## src/rtl/dbg_mem_arb_pkg.sv

```systemverilog
// rtl/dbg_mem_arb_pkg.sv - shared defaults and encodings for the CPU/debug memory read arbiter
package dbg_mem_arb_pkg;

  localparam int MEM_SIZE_DEFAULT     = 128;
  localparam int STARVE_LIMIT_DEFAULT = 8;
  localparam int ADDR_W               = 8;
  localparam int DATA_W               = 16;

  typedef enum logic [1:0] {
    ST_IDLE = 2'd0,
    ST_READ = 2'd1,
    ST_RESP = 2'd2
  } arb_state_t;

  typedef enum logic {
    OWN_CPU = 1'b0,
    OWN_DBG = 1'b1
  } arb_owner_t;

  // True when a word address falls inside the populated memory.
  function automatic logic addr_in_range(input logic [ADDR_W-1:0] addr, input int size);
    return int'(addr) < size;
  endfunction

endpackage

```

## src/rtl/dbg_mem_arb_starve_cnt.sv

```systemverilog
// rtl/dbg_mem_arb_starve_cnt.sv - debug-request starvation counter with saturating count
module dbg_starve_cnt (
  input  logic       clk,
  input  logic       reset,
  input  logic       req,
  input  logic       gnt,
  input  logic [3:0] limit,
  output logic       starve
);

  logic [3:0] cnt;

  // Count cycles debug waits without a grant; any grant or dropped request restarts it.
  always_ff @(posedge clk or posedge reset) begin
    if (reset) begin
      cnt <= 4'd0;
    end else if (!req || gnt) begin
      cnt <= 4'd0;
    end else if (cnt != 4'hf) begin
      cnt <= cnt + 4'd1;
    end
  end

  // Debug overrides CPU priority once it has waited limit cycles.
  always_comb begin
    starve = (cnt >= limit);
  end

endmodule

```

## src/rtl/dbg_mem_arb.sv

```systemverilog
// rtl/dbg_mem_arb.sv - two-requester read arbiter in front of a synchronous memory
module dbg_mem_arb
  import dbg_mem_arb_pkg::*;
#(
  parameter int MEM_SIZE     = MEM_SIZE_DEFAULT,
  parameter int STARVE_LIMIT = STARVE_LIMIT_DEFAULT
) (
  input  logic              clk,
  input  logic              reset,
  input  logic              cpu_req,
  input  logic [ADDR_W-1:0] cpu_addr,
  output logic              cpu_gnt,
  output logic              cpu_rvalid,
  input  logic              dbg_req,
  input  logic [ADDR_W-1:0] dbg_addr,
  output logic              dbg_gnt,
  output logic              dbg_rvalid,
  output logic [DATA_W-1:0] rdata,
  output logic              rerr,
  output logic              mem_en,
  output logic [ADDR_W-1:0] mem_addr,
  input  logic [DATA_W-1:0] mem_rdata
);

  localparam logic [3:0] STARVE_LIM = (STARVE_LIMIT > 15) ? 4'd15 : 4'(STARVE_LIMIT);

  arb_state_t        state_q, state_d;
  arb_owner_t        owner_q, owner_d;
  logic [ADDR_W-1:0] addr_d;
  logic              starve;
  logic              pick_dbg;
  logic              cpu_gnt_d, dbg_gnt_d, cpu_rvalid_d, dbg_rvalid_d, mem_en_d;
  logic              rsp_valid, rsp_in_range;

  dbg_starve_cnt u_starve (
    .clk    (clk),
    .reset  (reset),
    .req    (dbg_req),
    .gnt    (dbg_gnt),
    .limit  (STARVE_LIM),
    .starve (starve)
  );

  // Next state, winner selection and the values the output flops take on the coming edge.
  always_comb begin
    state_d  = state_q;
    owner_d  = owner_q;
    addr_d   = mem_addr;
    pick_dbg = dbg_req && (!cpu_req || starve);
    case (state_q)
      ST_IDLE, ST_RESP: begin
        if (cpu_req || dbg_req) begin
          state_d = ST_READ;
          owner_d = pick_dbg ? OWN_DBG : OWN_CPU;
          addr_d  = pick_dbg ? dbg_addr : cpu_addr;
        end else begin
          state_d = ST_IDLE;
        end
      end
      ST_READ: state_d = ST_RESP;
      default: state_d = ST_IDLE;
    endcase
    cpu_gnt_d    = (state_d == ST_READ) && (owner_d == OWN_CPU);
    dbg_gnt_d    = (state_d == ST_READ) && (owner_d == OWN_DBG);
    mem_en_d     = (state_d == ST_READ) && addr_in_range(addr_d, MEM_SIZE);
    cpu_rvalid_d = (state_d == ST_RESP) && (owner_d == OWN_CPU);
    dbg_rvalid_d = (state_d == ST_RESP) && (owner_d == OWN_DBG);
  end

  // State, owner, captured address and registered handshake outputs; reset aborts any read.
  always_ff @(posedge clk or posedge reset) begin
    if (reset) begin
      state_q    <= ST_IDLE;
      owner_q    <= OWN_CPU;
      mem_addr   <= '0;
      cpu_gnt    <= 1'b0;
      dbg_gnt    <= 1'b0;
      cpu_rvalid <= 1'b0;
      dbg_rvalid <= 1'b0;
      mem_en     <= 1'b0;
    end else begin
      state_q    <= state_d;
      owner_q    <= owner_d;
      mem_addr   <= addr_d;
      cpu_gnt    <= cpu_gnt_d;
      dbg_gnt    <= dbg_gnt_d;
      cpu_rvalid <= cpu_rvalid_d;
      dbg_rvalid <= dbg_rvalid_d;
      mem_en     <= mem_en_d;
    end
  end

  // Response data comes straight from memory; out-of-range reads return zero with rerr.
  always_comb begin
    rsp_valid    = cpu_rvalid || dbg_rvalid;
    rsp_in_range = addr_in_range(mem_addr, MEM_SIZE);
    rdata        = (rsp_valid && rsp_in_range) ? mem_rdata : '0;
    rerr         = rsp_valid && !rsp_in_range;
  end

endmodule

```

## config.mk

```make
export PLATFORM = ihp-sg13g2
export DESIGN_NAME = dbg_mem_arb
export DESIGN_NICKNAME = d
export VERILOG_FILES = /design/src/rtl/dbg_mem_arb_pkg.sv /design/src/rtl/dbg_mem_arb_starve_cnt.sv /design/src/rtl/dbg_mem_arb.sv
export SDC_FILE = /design/constraint.sdc
export NUM_CORES = 1
export LEC_CHECK = 0
export ABC_AREA = 1
export BUFFER_PORTS_ARGS = -buffer_cell sg13g2_buf_2
export CAP_MARGIN = 20
export CORE_UTILIZATION = 35
export CTS_CLUSTER_SIZE = 4
export DETAILED_ROUTE_END_ITERATION = 6
export GPL_ROUTABILITY_DRIVEN = 0
export GPL_TIMING_DRIVEN = 1
export PLACE_DENSITY = 0.74
export SLEW_MARGIN = 15
export SYNTH_ARGS = -nofsm -noshare
export SYNTH_HDL_FRONTEND = slang
export SYNTH_SLANG_ARGS = --single-unit
```

## constraint.sdc

```tcl
create_clock -name clk -period 1 [get_ports clk]
set_clock_uncertainty 0.15 [all_clocks]
set_input_delay 0.2 -clock clk [delete_from_list [all_inputs] [get_ports clk]]
set_output_delay 0.2 -clock clk [all_outputs]
set_load 0.01 [all_outputs]
```

# Yosys cells after proc, flatten, opt, wreduce, memory -nomap -nowiden
# Index checks and enable logic that the tools add are counted.
[totals] word_cells=48 out_inout_bits=30 input_bits=36 regBits=20
[classes] bitwise_logic=1 addsub=1 n_reduce_logical=18 n_mux=11 n_eq_ne=5 order_cmp=3
[op_table] operator="$mux W8" count=3
[op_table] operator="$lt A8 B8 Y1 const B" count=2
[op_table] operator="$mux W16" count=1
[op_table] operator="$logic_and A1 B1 Y1" count=8
[op_table] operator="$mux W4" count=2
[op_table] operator="$add A4 B1 Y4 const B" count=1
[op_table] operator="$eq A2 B1 Y1 const B" count=2
[op_table] operator="$eq A2 B2 Y1 const B" count=2
[op_table] operator="$ge A4 B4 Y1 const B" count=1
[op_table] operator="$logic_or A1 B1 Y1" count=4
[op_table] operator="$mux W1" count=4
[op_table] operator="$ne A4 B4 Y1 const B" count=1
[op_table] operator="$pmux W2 S2" count=1
[op_table] operator="$logic_not A1 Y1" count=3
[op_table] operator="$logic_not A2 Y1" count=1
[op_table] operator="$reduce_bool A2 Y1" count=1
[op_table] operator="$reduce_or A2 Y1" count=1
[op_table] operator="$not A1 Y1" count=1

# Longest topological paths before layout
# Gate-level depths: netlist (run 1).
[depth] ltp_word=8 mapped_depth=6 depth_no_buf=6

# Hierarchy
# From an unflattened synthesis (run 1), not the netlist that was laid out.
[unflattened] cells_unflattened=143 area_unflattened_um2=2028.5
[by_module_without_submodules] mod="dbg_mem_arb" instances=1 area_each_um2=1562.2 seq_area_each_um2=783.8 cells_each=107
[by_module_without_submodules] mod="dbg_starve_cnt" instances=1 area_each_um2=466.3 seq_area_each_um2=196.0 cells_each=36

# Worst setup path after synthesis (run 1)
# Ideal clock, no wire load.
[synth_timing] path_kind="flip-flop to output port" from="register mem_addr[7]" to="output port rdata[0]" arrival_ps=581 stages_incl_launch_ff=6 setup_slack_ps=69 required_ps=650 path_buffers=2 cell_sequence="dfrbpq_1 -> inv_1 -> o21ai_1 -> buf_2 -> buf_2 -> nor2b_1"
[synth_via] elab_chain_len=3
[synth_lines] item="from (decl)" line="dbg_mem_arb.sv:21" source="output logic [ADDR_W-1:0] mem_addr,"
[synth_lines] item="from (signal assigned)" line="dbg_mem_arb.sv:84" source="mem_addr <= addr_d;"
[synth_lines] item="$lt A8 B8 Y1" line="dbg_mem_arb_pkg.sv:22" source="return int'(addr) < size;"
[synth_lines] item="$logic_and A1 B1 Y1" line="dbg_mem_arb.sv:97" source="rdata = (rsp_valid && rsp_in_range) ? mem_rdata : '0;"
[synth_lines] item="$mux W16" line="dbg_mem_arb.sv:97"
[synth_lines] item="to (decl)" line="dbg_mem_arb.sv:18" source="output logic [DATA_W-1:0] rdata,"
# No other way between the ends.

# Final worst setup path (run 1)
[layout_timing] from="register cpu_rvalid" to="output port rdata[11]"
[layout_via] elab_chain_len=3
[layout_lines] item="from (decl)" line="dbg_mem_arb.sv:13" source="output logic cpu_rvalid,"
[layout_lines] item="from (signal assigned)" line="dbg_mem_arb.sv:87" source="cpu_rvalid <= cpu_rvalid_d;"
[layout_lines] item="$logic_or A1 B1 Y1" line="dbg_mem_arb.sv:95" source="rsp_valid = cpu_rvalid || dbg_rvalid;"
[layout_lines] item="$logic_and A1 B1 Y1" line="dbg_mem_arb.sv:97"
[layout_lines] item="$mux W16" line="dbg_mem_arb.sv:97"
# No other way between the ends.

==> flow_metrics.env, run 1 <==
export IMPL_avgSynthCellArea_um2=14.9
export IMPL_mostFrequentLayoutCells="66 x buf_2, 19 x nand2_1, 18 x dfrbpq_1"
export IMPL_ys_ff_latch=20
export IMPL_rr_worst_depth=7
export IMPL_clock_sinks=20
export IMPL_drt_iter0_drc=47
export IMPL_grt_ovfl_total=0
export IMPL_netlist_instances=123
export IMPL_fp_dieW_um=107
export IMPL_nets=244
export IMPL_vias_per_cell=4.98
export IMPL_fin_crit_ns=1.19
export IMPL_n_antenna_cell=0
export IMPL_maxCapViolCount=0
export IMPL_cts_buffers=5
export IMPL_hold_depth=3
export IMPL_antenna_found_initial=0
export IMPL_worst_pin_slew_ns=0.180
export IMPL_pwr_density_cell_mw_per_mm2=764
export IMPL_totalWireLength_um=4280
export IMPL_drv_fanout=0
export IMPL_netlist_area_mm2=0.00183
export IMPL_p_leak_uw=0.159
export IMPL_end_kind="output pin"
export IMPL_yosysUniqueCellTypes=17
export IMPL_start_util_pct=37.4
export IMPL_setup_viol=16
export IMPL_r2r_start="u_starve.cnt[3]$_DFFE_PP0P_"
export IMPL_failed_checks="setup timing"
export IMPL_clkSlewWorstSetupHoldPaths_ns=0.04
export IMPL_dr_pass1_iters=4
export IMPL_arrival_ns=0.84
export IMPL_chipHeight_um=107
export IMPL_layout_commonest_cell="buf_2"
export IMPL_grtUsageTotal_pct=5.35
export IMPL_holdCritPathClass="input pin to register"
export IMPL_rsz0062_at_grt="true"
export IMPL_final_antenna_net_count=0
export IMPL_dieArea_mm2=0.0115
export IMPL_hold_start="cpu_addr[7]"
export IMPL_max_clock_freq_mhz=843
export IMPL_timing_rr_end="owner_q$_DFF_PP0_"
export IMPL_vias=1025
export IMPL_placeableCoreArea_mm2=0.00490
export IMPL_r2r_setup_slack_ns=0.10
export IMPL_placed_cells=199
export IMPL_final_cells=206
export IMPL_status="finished, violations left"
export IMPL_grt_max_degree=9
export IMPL_grt_pass1_vias=1096
export IMPL_cts_tree="done"
export IMPL_start_kind="register"
export IMPL_core_rowCount=18
export IMPL_min_to="mem_addr[7]$_DFF_PP0_"
export IMPL_irDropWorstVdd_mv=15.6
export IMPL_fin_util_pct=53.7
export IMPL_routedWlPerCell_um=20.8
export IMPL_worst_ep_required_time_ns=0.65
export IMPL_cts_buffer_depth=2
export IMPL_h_tree_depth=2
export IMPL_final_hold_viol_count=0
export IMPL_yosysSeqAreaShare_pct=53.5
export IMPL_grt_pass1_wl_um=6560
export IMPL_drc_errors=0
export IMPL_dpl_hpwl_um=3640
export IMPL_areaGrowthSynthToFinish_pct=43.6
export IMPL_relSlewSlack_pct=92.8
export IMPL_hold_buffers=0
export IMPL_drive_gt1_share_pct=41.3
export IMPL_io_buffers=65
export IMPL_synth_fp_nets=159
export IMPL_ios=66
export IMPL_finalPower_uw=2010
export IMPL_nWellTaps=0
export IMPL_root_buffer="buf_4"
export IMPL_ys_warn_count=1
export IMPL_crit_type="register to output pin"
export IMPL_clkLatencyLatePin_ns=0.19
export IMPL_post_route_period_util_pct=119
export IMPL_fin_ws_ns=-0.186
export IMPL_worstPathMaxFanout=8
export IMPL_slew_viol_final=0
## Yosys cell counts, drive strengths merged
cell    instances  area share (%)
a21oi           4             2.0
nand4           1            0.59
inv            19             6.3
nor3            2            0.99
o21ai           4             2.0
buf             4             2.6
nand2b          7             3.5
dfrbpq         20              53
nand2          21             8.7
nand3          16             7.9
nor2            6             2.4
nor2b          19             9.6
## cells by family (layout without fill, tap and decap cells)
group	Yosys count	after routing	share of synthesized area, %
simple gates	72	72	33.7
buf+inv	23	106	8.91
flops	20	20	53.5
compound gates	8	8	3.96
## what timing repair did
action | 4_1_cts | 5_1_grt
pin swaps | 1 | 1
endpoints found under the hold margin | 0 | 0
setup buffers | 2 | 0
gates resized for setup | 2 | 3
setup endpoints to repair | 16 | 17
gates cloned | 0 | 0
## sequential cells by signal, indices dropped and copies added, names as in the netlist
register	flops
state_q	2
owner_q	1
dbg_gnt	1
cpu_rvalid	1
u_starve.cnt	4
dbg_rvalid	1
mem_addr	8
cpu_gnt	1
mem_en	1
## how the worst max path moves through the flow
stage,start,end,cells past startpoint
after global placement,cpu_rvalid$_DFF_PP0_,rdata[3],4
after CTS,dbg_rvalid$_DFF_PP0_,rdata[3],4
final,cpu_rvalid$_DFF_PP0_,rdata[11],4
after floorplan,mem_addr[7]$_DFF_PP0_,rdata[0],5
after detailed placement,cpu_rvalid$_DFF_PP0_,rdata[3],4
after global routing,cpu_rvalid$_DFF_PP0_,rdata[11],4
## report_power, final
part	internal [µW]	total (µW)	switching, µW
clock network	183	345	162
logic	215	418	203
registers	1210	1250	32.0
total	1610	2010	396
## final cells by class
type / count / area, µm²
sequential: 20 / 983
multi-input combinational: 80 / 697
clock buffer: 5 / 72.6
timing repair buffer: 82 / 762
fill: 281 / 2270
inverter: 19 / 116
## layer usage
layer	GRT usage (%)	vias to the layer above	wire length [µm]
Metal5	0	-	0
Metal4	0	0	54
Metal3	10.4	14	2490
Metal2	10.9	446	1740
Metal1	-	565	-
## through the flow
step                      setup TNS, ns  hold slack [ns]  area, µm²  setup slack (ns)
final                             -2.61           0.0685       2630            -0.186
after detailed placement              0           0.0980       2530            0.0104
after CTS                         -2.63           0.0673       2620            -0.189
after global routing              -4.16           0.0720       2630            -0.285
after floorplan                       0           0.0839       1830            0.0687
after global placement                0           0.0930       2530            0.0388
## worst max-delay path, cell delays in order (launching register included)
cell	delay (ns)
dfrbpq_2	0.18
o21ai_1	0.17
buf_4	0.18
nor2b_1	0.04
buf_2	0.08
(Power assumes the default switching activity.)
==> inputs of run 2 (changes only) <==
--- a/config.mk
+++ b/config.mk
@@ -13,7 +13,7 @@
 export DETAILED_ROUTE_END_ITERATION = 6
 export GPL_ROUTABILITY_DRIVEN = 0
 export GPL_TIMING_DRIVEN = 1
-export PLACE_DENSITY = 0.74
+export PLACE_DENSITY = 0.76
 export SLEW_MARGIN = 15
 export SYNTH_ARGS = -nofsm -noshare
 export SYNTH_HDL_FRONTEND = slang
==> flow_metrics.env, run 2 (same netlist as run 1, synthesis figures left out) <==
export IMPL_status="finished, violations left"
export IMPL_failed_checks="setup timing"
export IMPL_grt_pass1_wl_um=6750
export IMPL_pwr_share_clk_pct=17.2
export IMPL_maxCapViolCount=0
export IMPL_p_leak_uw=0.153
export IMPL_power_frac_seq_pct=61.6
export IMPL_seqCellArea_um2=983
export IMPL_vias=987
export IMPL_end_kind="output pin"
export IMPL_arrival_ns=0.83
export IMPL_finalSetupTns_ns=-2.59
export IMPL_totalWireLength_um=4390
export IMPL_routedWlPerCell_um=21.3
export IMPL_max_clock_freq_mhz=848
export IMPL_hold_ws_ns=0.0686
export IMPL_h_tree_depth=2
export IMPL_dpl_hpwl_um=3690
export IMPL_relSlewSlack_pct=93.3
export IMPL_stdcell_area_mm2=0.00265
export IMPL_switching_power_uw=404
export IMPL_drv_fanout=0
export IMPL_antenna_found_initial=0
export IMPL_grt_ovfl_total=0
export IMPL_switching_share_pct=20.0
export IMPL_cts_tree="done"
export IMPL_drt_metal2_wl_um=1870
export IMPL_final_hold_viol_count=0
export IMPL_drive_gt1_share_pct=43.2
export IMPL_place_ws_ns=0.00584
export IMPL_nets=244
export IMPL_nFillCells=303
export IMPL_largest_reg_flops=8
export IMPL_fin_crit_ns=1.18
export IMPL_hold_buffers=0
export IMPL_grt_pass1_vias=1035
export IMPL_root_buffer="buf_4"
export IMPL_largest_register="mem_addr"
export IMPL_placeableCoreArea_mm2=0.00490
export IMPL_worst_pin_slew_ns=0.169
export IMPL_finalPower_uw=2030
export IMPL_use_metal3_pct=10.2
export IMPL_grt_busiest_layer="Metal2"
export IMPL_clkLatencyLatePin_ns=0.18
export IMPL_routed_wl_metal3_um=2490
export IMPL_core_rowCount=18
export IMPL_io_buffers=65
export IMPL_chipHeight_um=107
export IMPL_worstPathMaxFanout=8
export IMPL_post_route_period_util_pct=118
export IMPL_slew_viol_final=0
export IMPL_irDropWorstVdd_mv=3.01
export IMPL_n_antenna_cell=0
export IMPL_clkSlewWorstSetupHoldPaths_ns=0.04
export IMPL_final_antenna_net_count=0
export IMPL_rsz0062_at_grt="true"
export IMPL_setup_viol=16
export IMPL_grt_max_degree=9
export IMPL_dr_pass1_iters=4
export IMPL_wl_metal4_um=22
export IMPL_vias_per_cell=4.79
export IMPL_drt_iter0_drc=71
export IMPL_multi_input_area_um2=700
export IMPL_pwr_density_cell_mw_per_mm2=765
export IMPL_largestRegisters="mem_addr x8, u_starve.cnt x4, state_q x2"
export IMPL_cts_buffers=5
export IMPL_dpl_cell_area_mm2=0.00252
export IMPL_p_int_uw=1620
export IMPL_ios=66
export IMPL_grtUsageTotal_pct=5.56
export IMPL_start_kind="register"
export IMPL_grtUsagemetal2_pct=12.2
export IMPL_crit_type="register to output pin"
export IMPL_mostFrequentLayoutCells="68 x buf_2, 19 x nand2_1, 18 x dfrbpq_1"
export IMPL_use_metal4_pct=0
export IMPL_fp_dieW_um=107
export IMPL_clock_sinks=20
export IMPL_areaGrowthSynthToFinish_pct=44.6
export IMPL_worst_ep_required_time_ns=0.65
export IMPL_layout_commonest_cell="buf_2"
export IMPL_fin_ws_ns=-0.179
export IMPL_dieArea_mm2=0.0115
export IMPL_holdCritPathClass="input pin to register"
export IMPL_drc_errors=0
export IMPL_nWellTaps=0
export IMPL_cts_buffer_depth=2
export IMPL_start_util_pct=37.4
export IMPL_p_comb_share_pct=21.2
[run 2: power by group through the flow]
stage	sequential, µW	combinational (µW)	clock (µW)
6_report	1250	429	349
5_1_grt	1260	478	395
4_1_cts	1250	424	366
3_3_place_gp	1260	408	0
2_1_floorplan	1270	176	0
3_5_place_dp	1260	414	0
[run 2: worst max-delay path: stages (launching register included)]
cell	delay [ns]
dfrbpq_2	0.19
o21ai_1	0.16
buf_4	0.17
nor2b_1	0.04
buf_2	0.08
[run 2: final timing paths]
check                                           from                       to  slack, ns  cells past startpoint
max in group asynchronous                      reset     state_q[0]$_DFF_PP0_       0.43                      3
worst min register to register     owner_q$_DFF_PP0_     cpu_rvalid$_DFF_PP0_       0.10                      1
worst min-delay path                     cpu_addr[7]    mem_addr[7]$_DFF_PP0_       0.07                      3
min in group asynchronous                      reset    mem_addr[7]$_DFF_PP0_       0.24                      3
worst max-delay path            cpu_rvalid$_DFF_PP0_                 rdata[3]      -0.18                      4
worst max register to register  state_q[0]$_DFF_PP0_  mem_addr[2]$_DFFE_PP0P_       0.09                      6
[run 2: repair_timing]
action                                  CTS  global route
cloned                                    0             0
pin swaps                                 1             1
endpoints found under the setup margin   16            18
setup buffers                             4             2
gates resized for setup                   3             5
[run 2: through the flow]
| stage | utilization [%] | std cells |
|---|---|---|
| 2_1_floorplan | - | 123 |
| 3_3_place_gp | 51.5 | 197 |
| 3_5_place_dp | 51.5 | 197 |
| 4_1_cts | 53.6 | 205 |
| 5_1_grt | 54.1 | 206 |
| 6_report | 54.1 | 206 |
[run 2: cell type report]
class	instances	area share (%)
sequential	20	37.1
timing repair buffer	82	29.2
multi-input combinational	80	26.4
clock buffer	5	2.74
inverter	19	4.45
[run 2: per-layer routing]
metal   vias up  share of wire [%]
Metal3        9                 57
Metal1      565                  -
Metal2      413                 43
Metal4        0               0.50
Metal5        -                  0
==> inputs of run 3 (changes only) <==
--- a/config.mk
+++ b/config.mk
@@ -8,6 +8,7 @@
 export ABC_AREA = 1
 export BUFFER_PORTS_ARGS = -buffer_cell sg13g2_buf_2
 export CAP_MARGIN = 20
+export CORE_ASPECT_RATIO = 0.8
 export CORE_UTILIZATION = 35
 export CTS_CLUSTER_SIZE = 4
 export DETAILED_ROUTE_END_ITERATION = 6
==> flow_metrics.env, run 3 (same netlist as run 1, synthesis figures left out) <==
export IMPL_cp_common_cell="buf_2"
export IMPL_worstPathMaxFanout=8
export IMPL_holdCritPathClass="input pin to register"
export IMPL_areaGrowthSynthToFinish_pct=43.3
export IMPL_routedWlPerCell_um=21.4
export IMPL_dpl_cell_area_mm2=0.00252
export IMPL_relSlewSlack_pct=92.8
export IMPL_worst_ep_required_time_ns=0.65
export IMPL_vias_per_cell=4.91
export IMPL_crit_slowest_cell="dfrbpq_1"
export IMPL_chipHeight_um=99.7
export IMPL_clkLatencyLatePin_ns=0.18
export IMPL_failed_checks="setup timing"
export IMPL_n_antenna_cell=0
export IMPL_drive_gt1_share_pct=41.3
export IMPL_grt_max_degree=9
export IMPL_seqCellArea_um2=982
export IMPL_final_hold_viol_count=0
export IMPL_root_buffer="buf_4"
export IMPL_drv_fanout=0
export IMPL_cts_buffers=5
export IMPL_h_tree_depth=2
export IMPL_final_cells=208
export IMPL_stdcell_area_mm2=0.00263
export IMPL_grt_pass1_vias=1078
export IMPL_layout_commonest_cell="buf_2"
export IMPL_multi_input_area_um2=693
export IMPL_largest_register="mem_addr"
export IMPL_clock_sinks=20
export IMPL_placeableCoreArea_mm2=0.00488
export IMPL_cts_tree="done"
export IMPL_hold_buffers=0
export IMPL_ios=66
export IMPL_placed_cells=200
export IMPL_maxCapViolCount=0
export IMPL_grt_pass1_wl_um=7080
export IMPL_irDropWorstVdd_mv=7.08
export IMPL_crit_chain="o21ai_1, buf_2, nor2b_1, buf_2"
export IMPL_worst_path_buf_inv=2
export IMPL_io_buffers=65
export IMPL_core_rowCount=16
export IMPL_final_antenna_net_count=0
export IMPL_nFillCells=283
export IMPL_cpPeakStageDelay_ns=0.18
export IMPL_dieArea_mm2=0.0116
export IMPL_start_util_pct=37.6
export IMPL_post_route_period_util_pct=118
export IMPL_clkSlewWorstSetupHoldPaths_ns=0.04
export IMPL_cts_buffer_depth=2
export IMPL_vias=1021
export IMPL_dpl_hpwl_um=3770
export IMPL_setup_viol=16
export IMPL_pwr_density_cell_mw_per_mm2=762
export IMPL_mostFrequentLayoutCells="70 x buf_2, 19 x nand2_1, 19 x dfrbpq_1"
export IMPL_grtUsageTotal_pct=5.70
export IMPL_nets=246
export IMPL_end_kind="output pin"
export IMPL_fin_crit_ns=1.18
export IMPL_start_kind="register"
export IMPL_grt_ovfl_total=0
export IMPL_max_clock_freq_mhz=845
export IMPL_drt_iter0_drc=39
export IMPL_drc_errors=0
export IMPL_fp_dieW_um=116
export IMPL_slew_viol_final=0
export IMPL_crit_family="buffers and inverters"
export IMPL_largest_reg_flops=8
export IMPL_rsz0062_at_grt="true"
export IMPL_totalWireLength_um=4450
export IMPL_fin_ws_ns=-0.183
export IMPL_finalPower_uw=2000
export IMPL_dr_pass1_iters=4
export IMPL_crit_type="register to output pin"
export IMPL_status="finished, violations left"
export IMPL_arrival_ns=0.83
export IMPL_p_leak_uw=0.158
export IMPL_nWellTaps=0
export IMPL_worst_pin_slew_ns=0.180
export IMPL_largestRegisters="mem_addr x8, u_starve.cnt x4, state_q x2"
export IMPL_finalSetupTns_ns=-2.65
export IMPL_antenna_found_initial=0
## run 3: cell type report
type	instances	share of cell area, %
sequential	20	37.4
timing repair buffer	84	29.0
multi-input combinational	80	26.4
inverter	19	4.49
clock buffer	5	2.76
## run 3: worst paths after layout
check                                           from                          end  slack (ns)  depth (start not counted)
min in group asynchronous                      reset  u_starve.cnt[0]$_DFFE_PP0P_        0.17                          2
worst max-delay path            cpu_rvalid$_DFF_PP0_                     rdata[3]       -0.18                          4
max in group asynchronous                      reset      mem_addr[3]$_DFFE_PP0P_        0.36                          3
worst min register to register     owner_q$_DFF_PP0_         cpu_rvalid$_DFF_PP0_        0.10                          1
worst max register to register  state_q[0]$_DFF_PP0_      mem_addr[3]$_DFFE_PP0P_        0.07                          5
worst min-delay path                     cpu_addr[7]        mem_addr[7]$_DFF_PP0_        0.08                          3
## run 3: per-layer routing
metal / vias up / global-route usage (%) / wire length, µm
Metal5: - / 0 / 0
Metal4: 0 / 0 / 5
Metal3: 4 / 11.4 / 2640
Metal2: 447 / 11.2 / 1810
Metal1: 570 / - / -
## run 3: timing repair
item	in CTS	in global routing
setup buffers	2	1
endpoints found under the setup margin	16	17
gates resized for setup	3	1
pin swaps	1	1
## run 3: worst reg2reg max path: stages, from the launching register on
cell,delay [ns]
dfrbpq_1,0.19
inv_4,0.04
nor2b_2,0.14
buf_1,0.13
nand3_1,0.11
nand2_1,0.04
## run 3: where the power goes
group	total, µW	switching [µW]	internal, µW
clock	342	158	183
sequential	1250	33.6	1210
combinational	413	204	209
## run 3: through the flow
step | hold slack (ns) | utilization (%) | setup slack, ns
after floorplan | 0.0839 | - | 0.0687
after global placement | 0.0881 | 51.7 | 0.0359
after detailed placement | 0.0932 | 51.7 | -0.000142
after CTS | 0.0724 | 53.6 | -0.187
after global routing | 0.0908 | 53.8 | -0.278
final | 0.0763 | 53.8 | -0.183
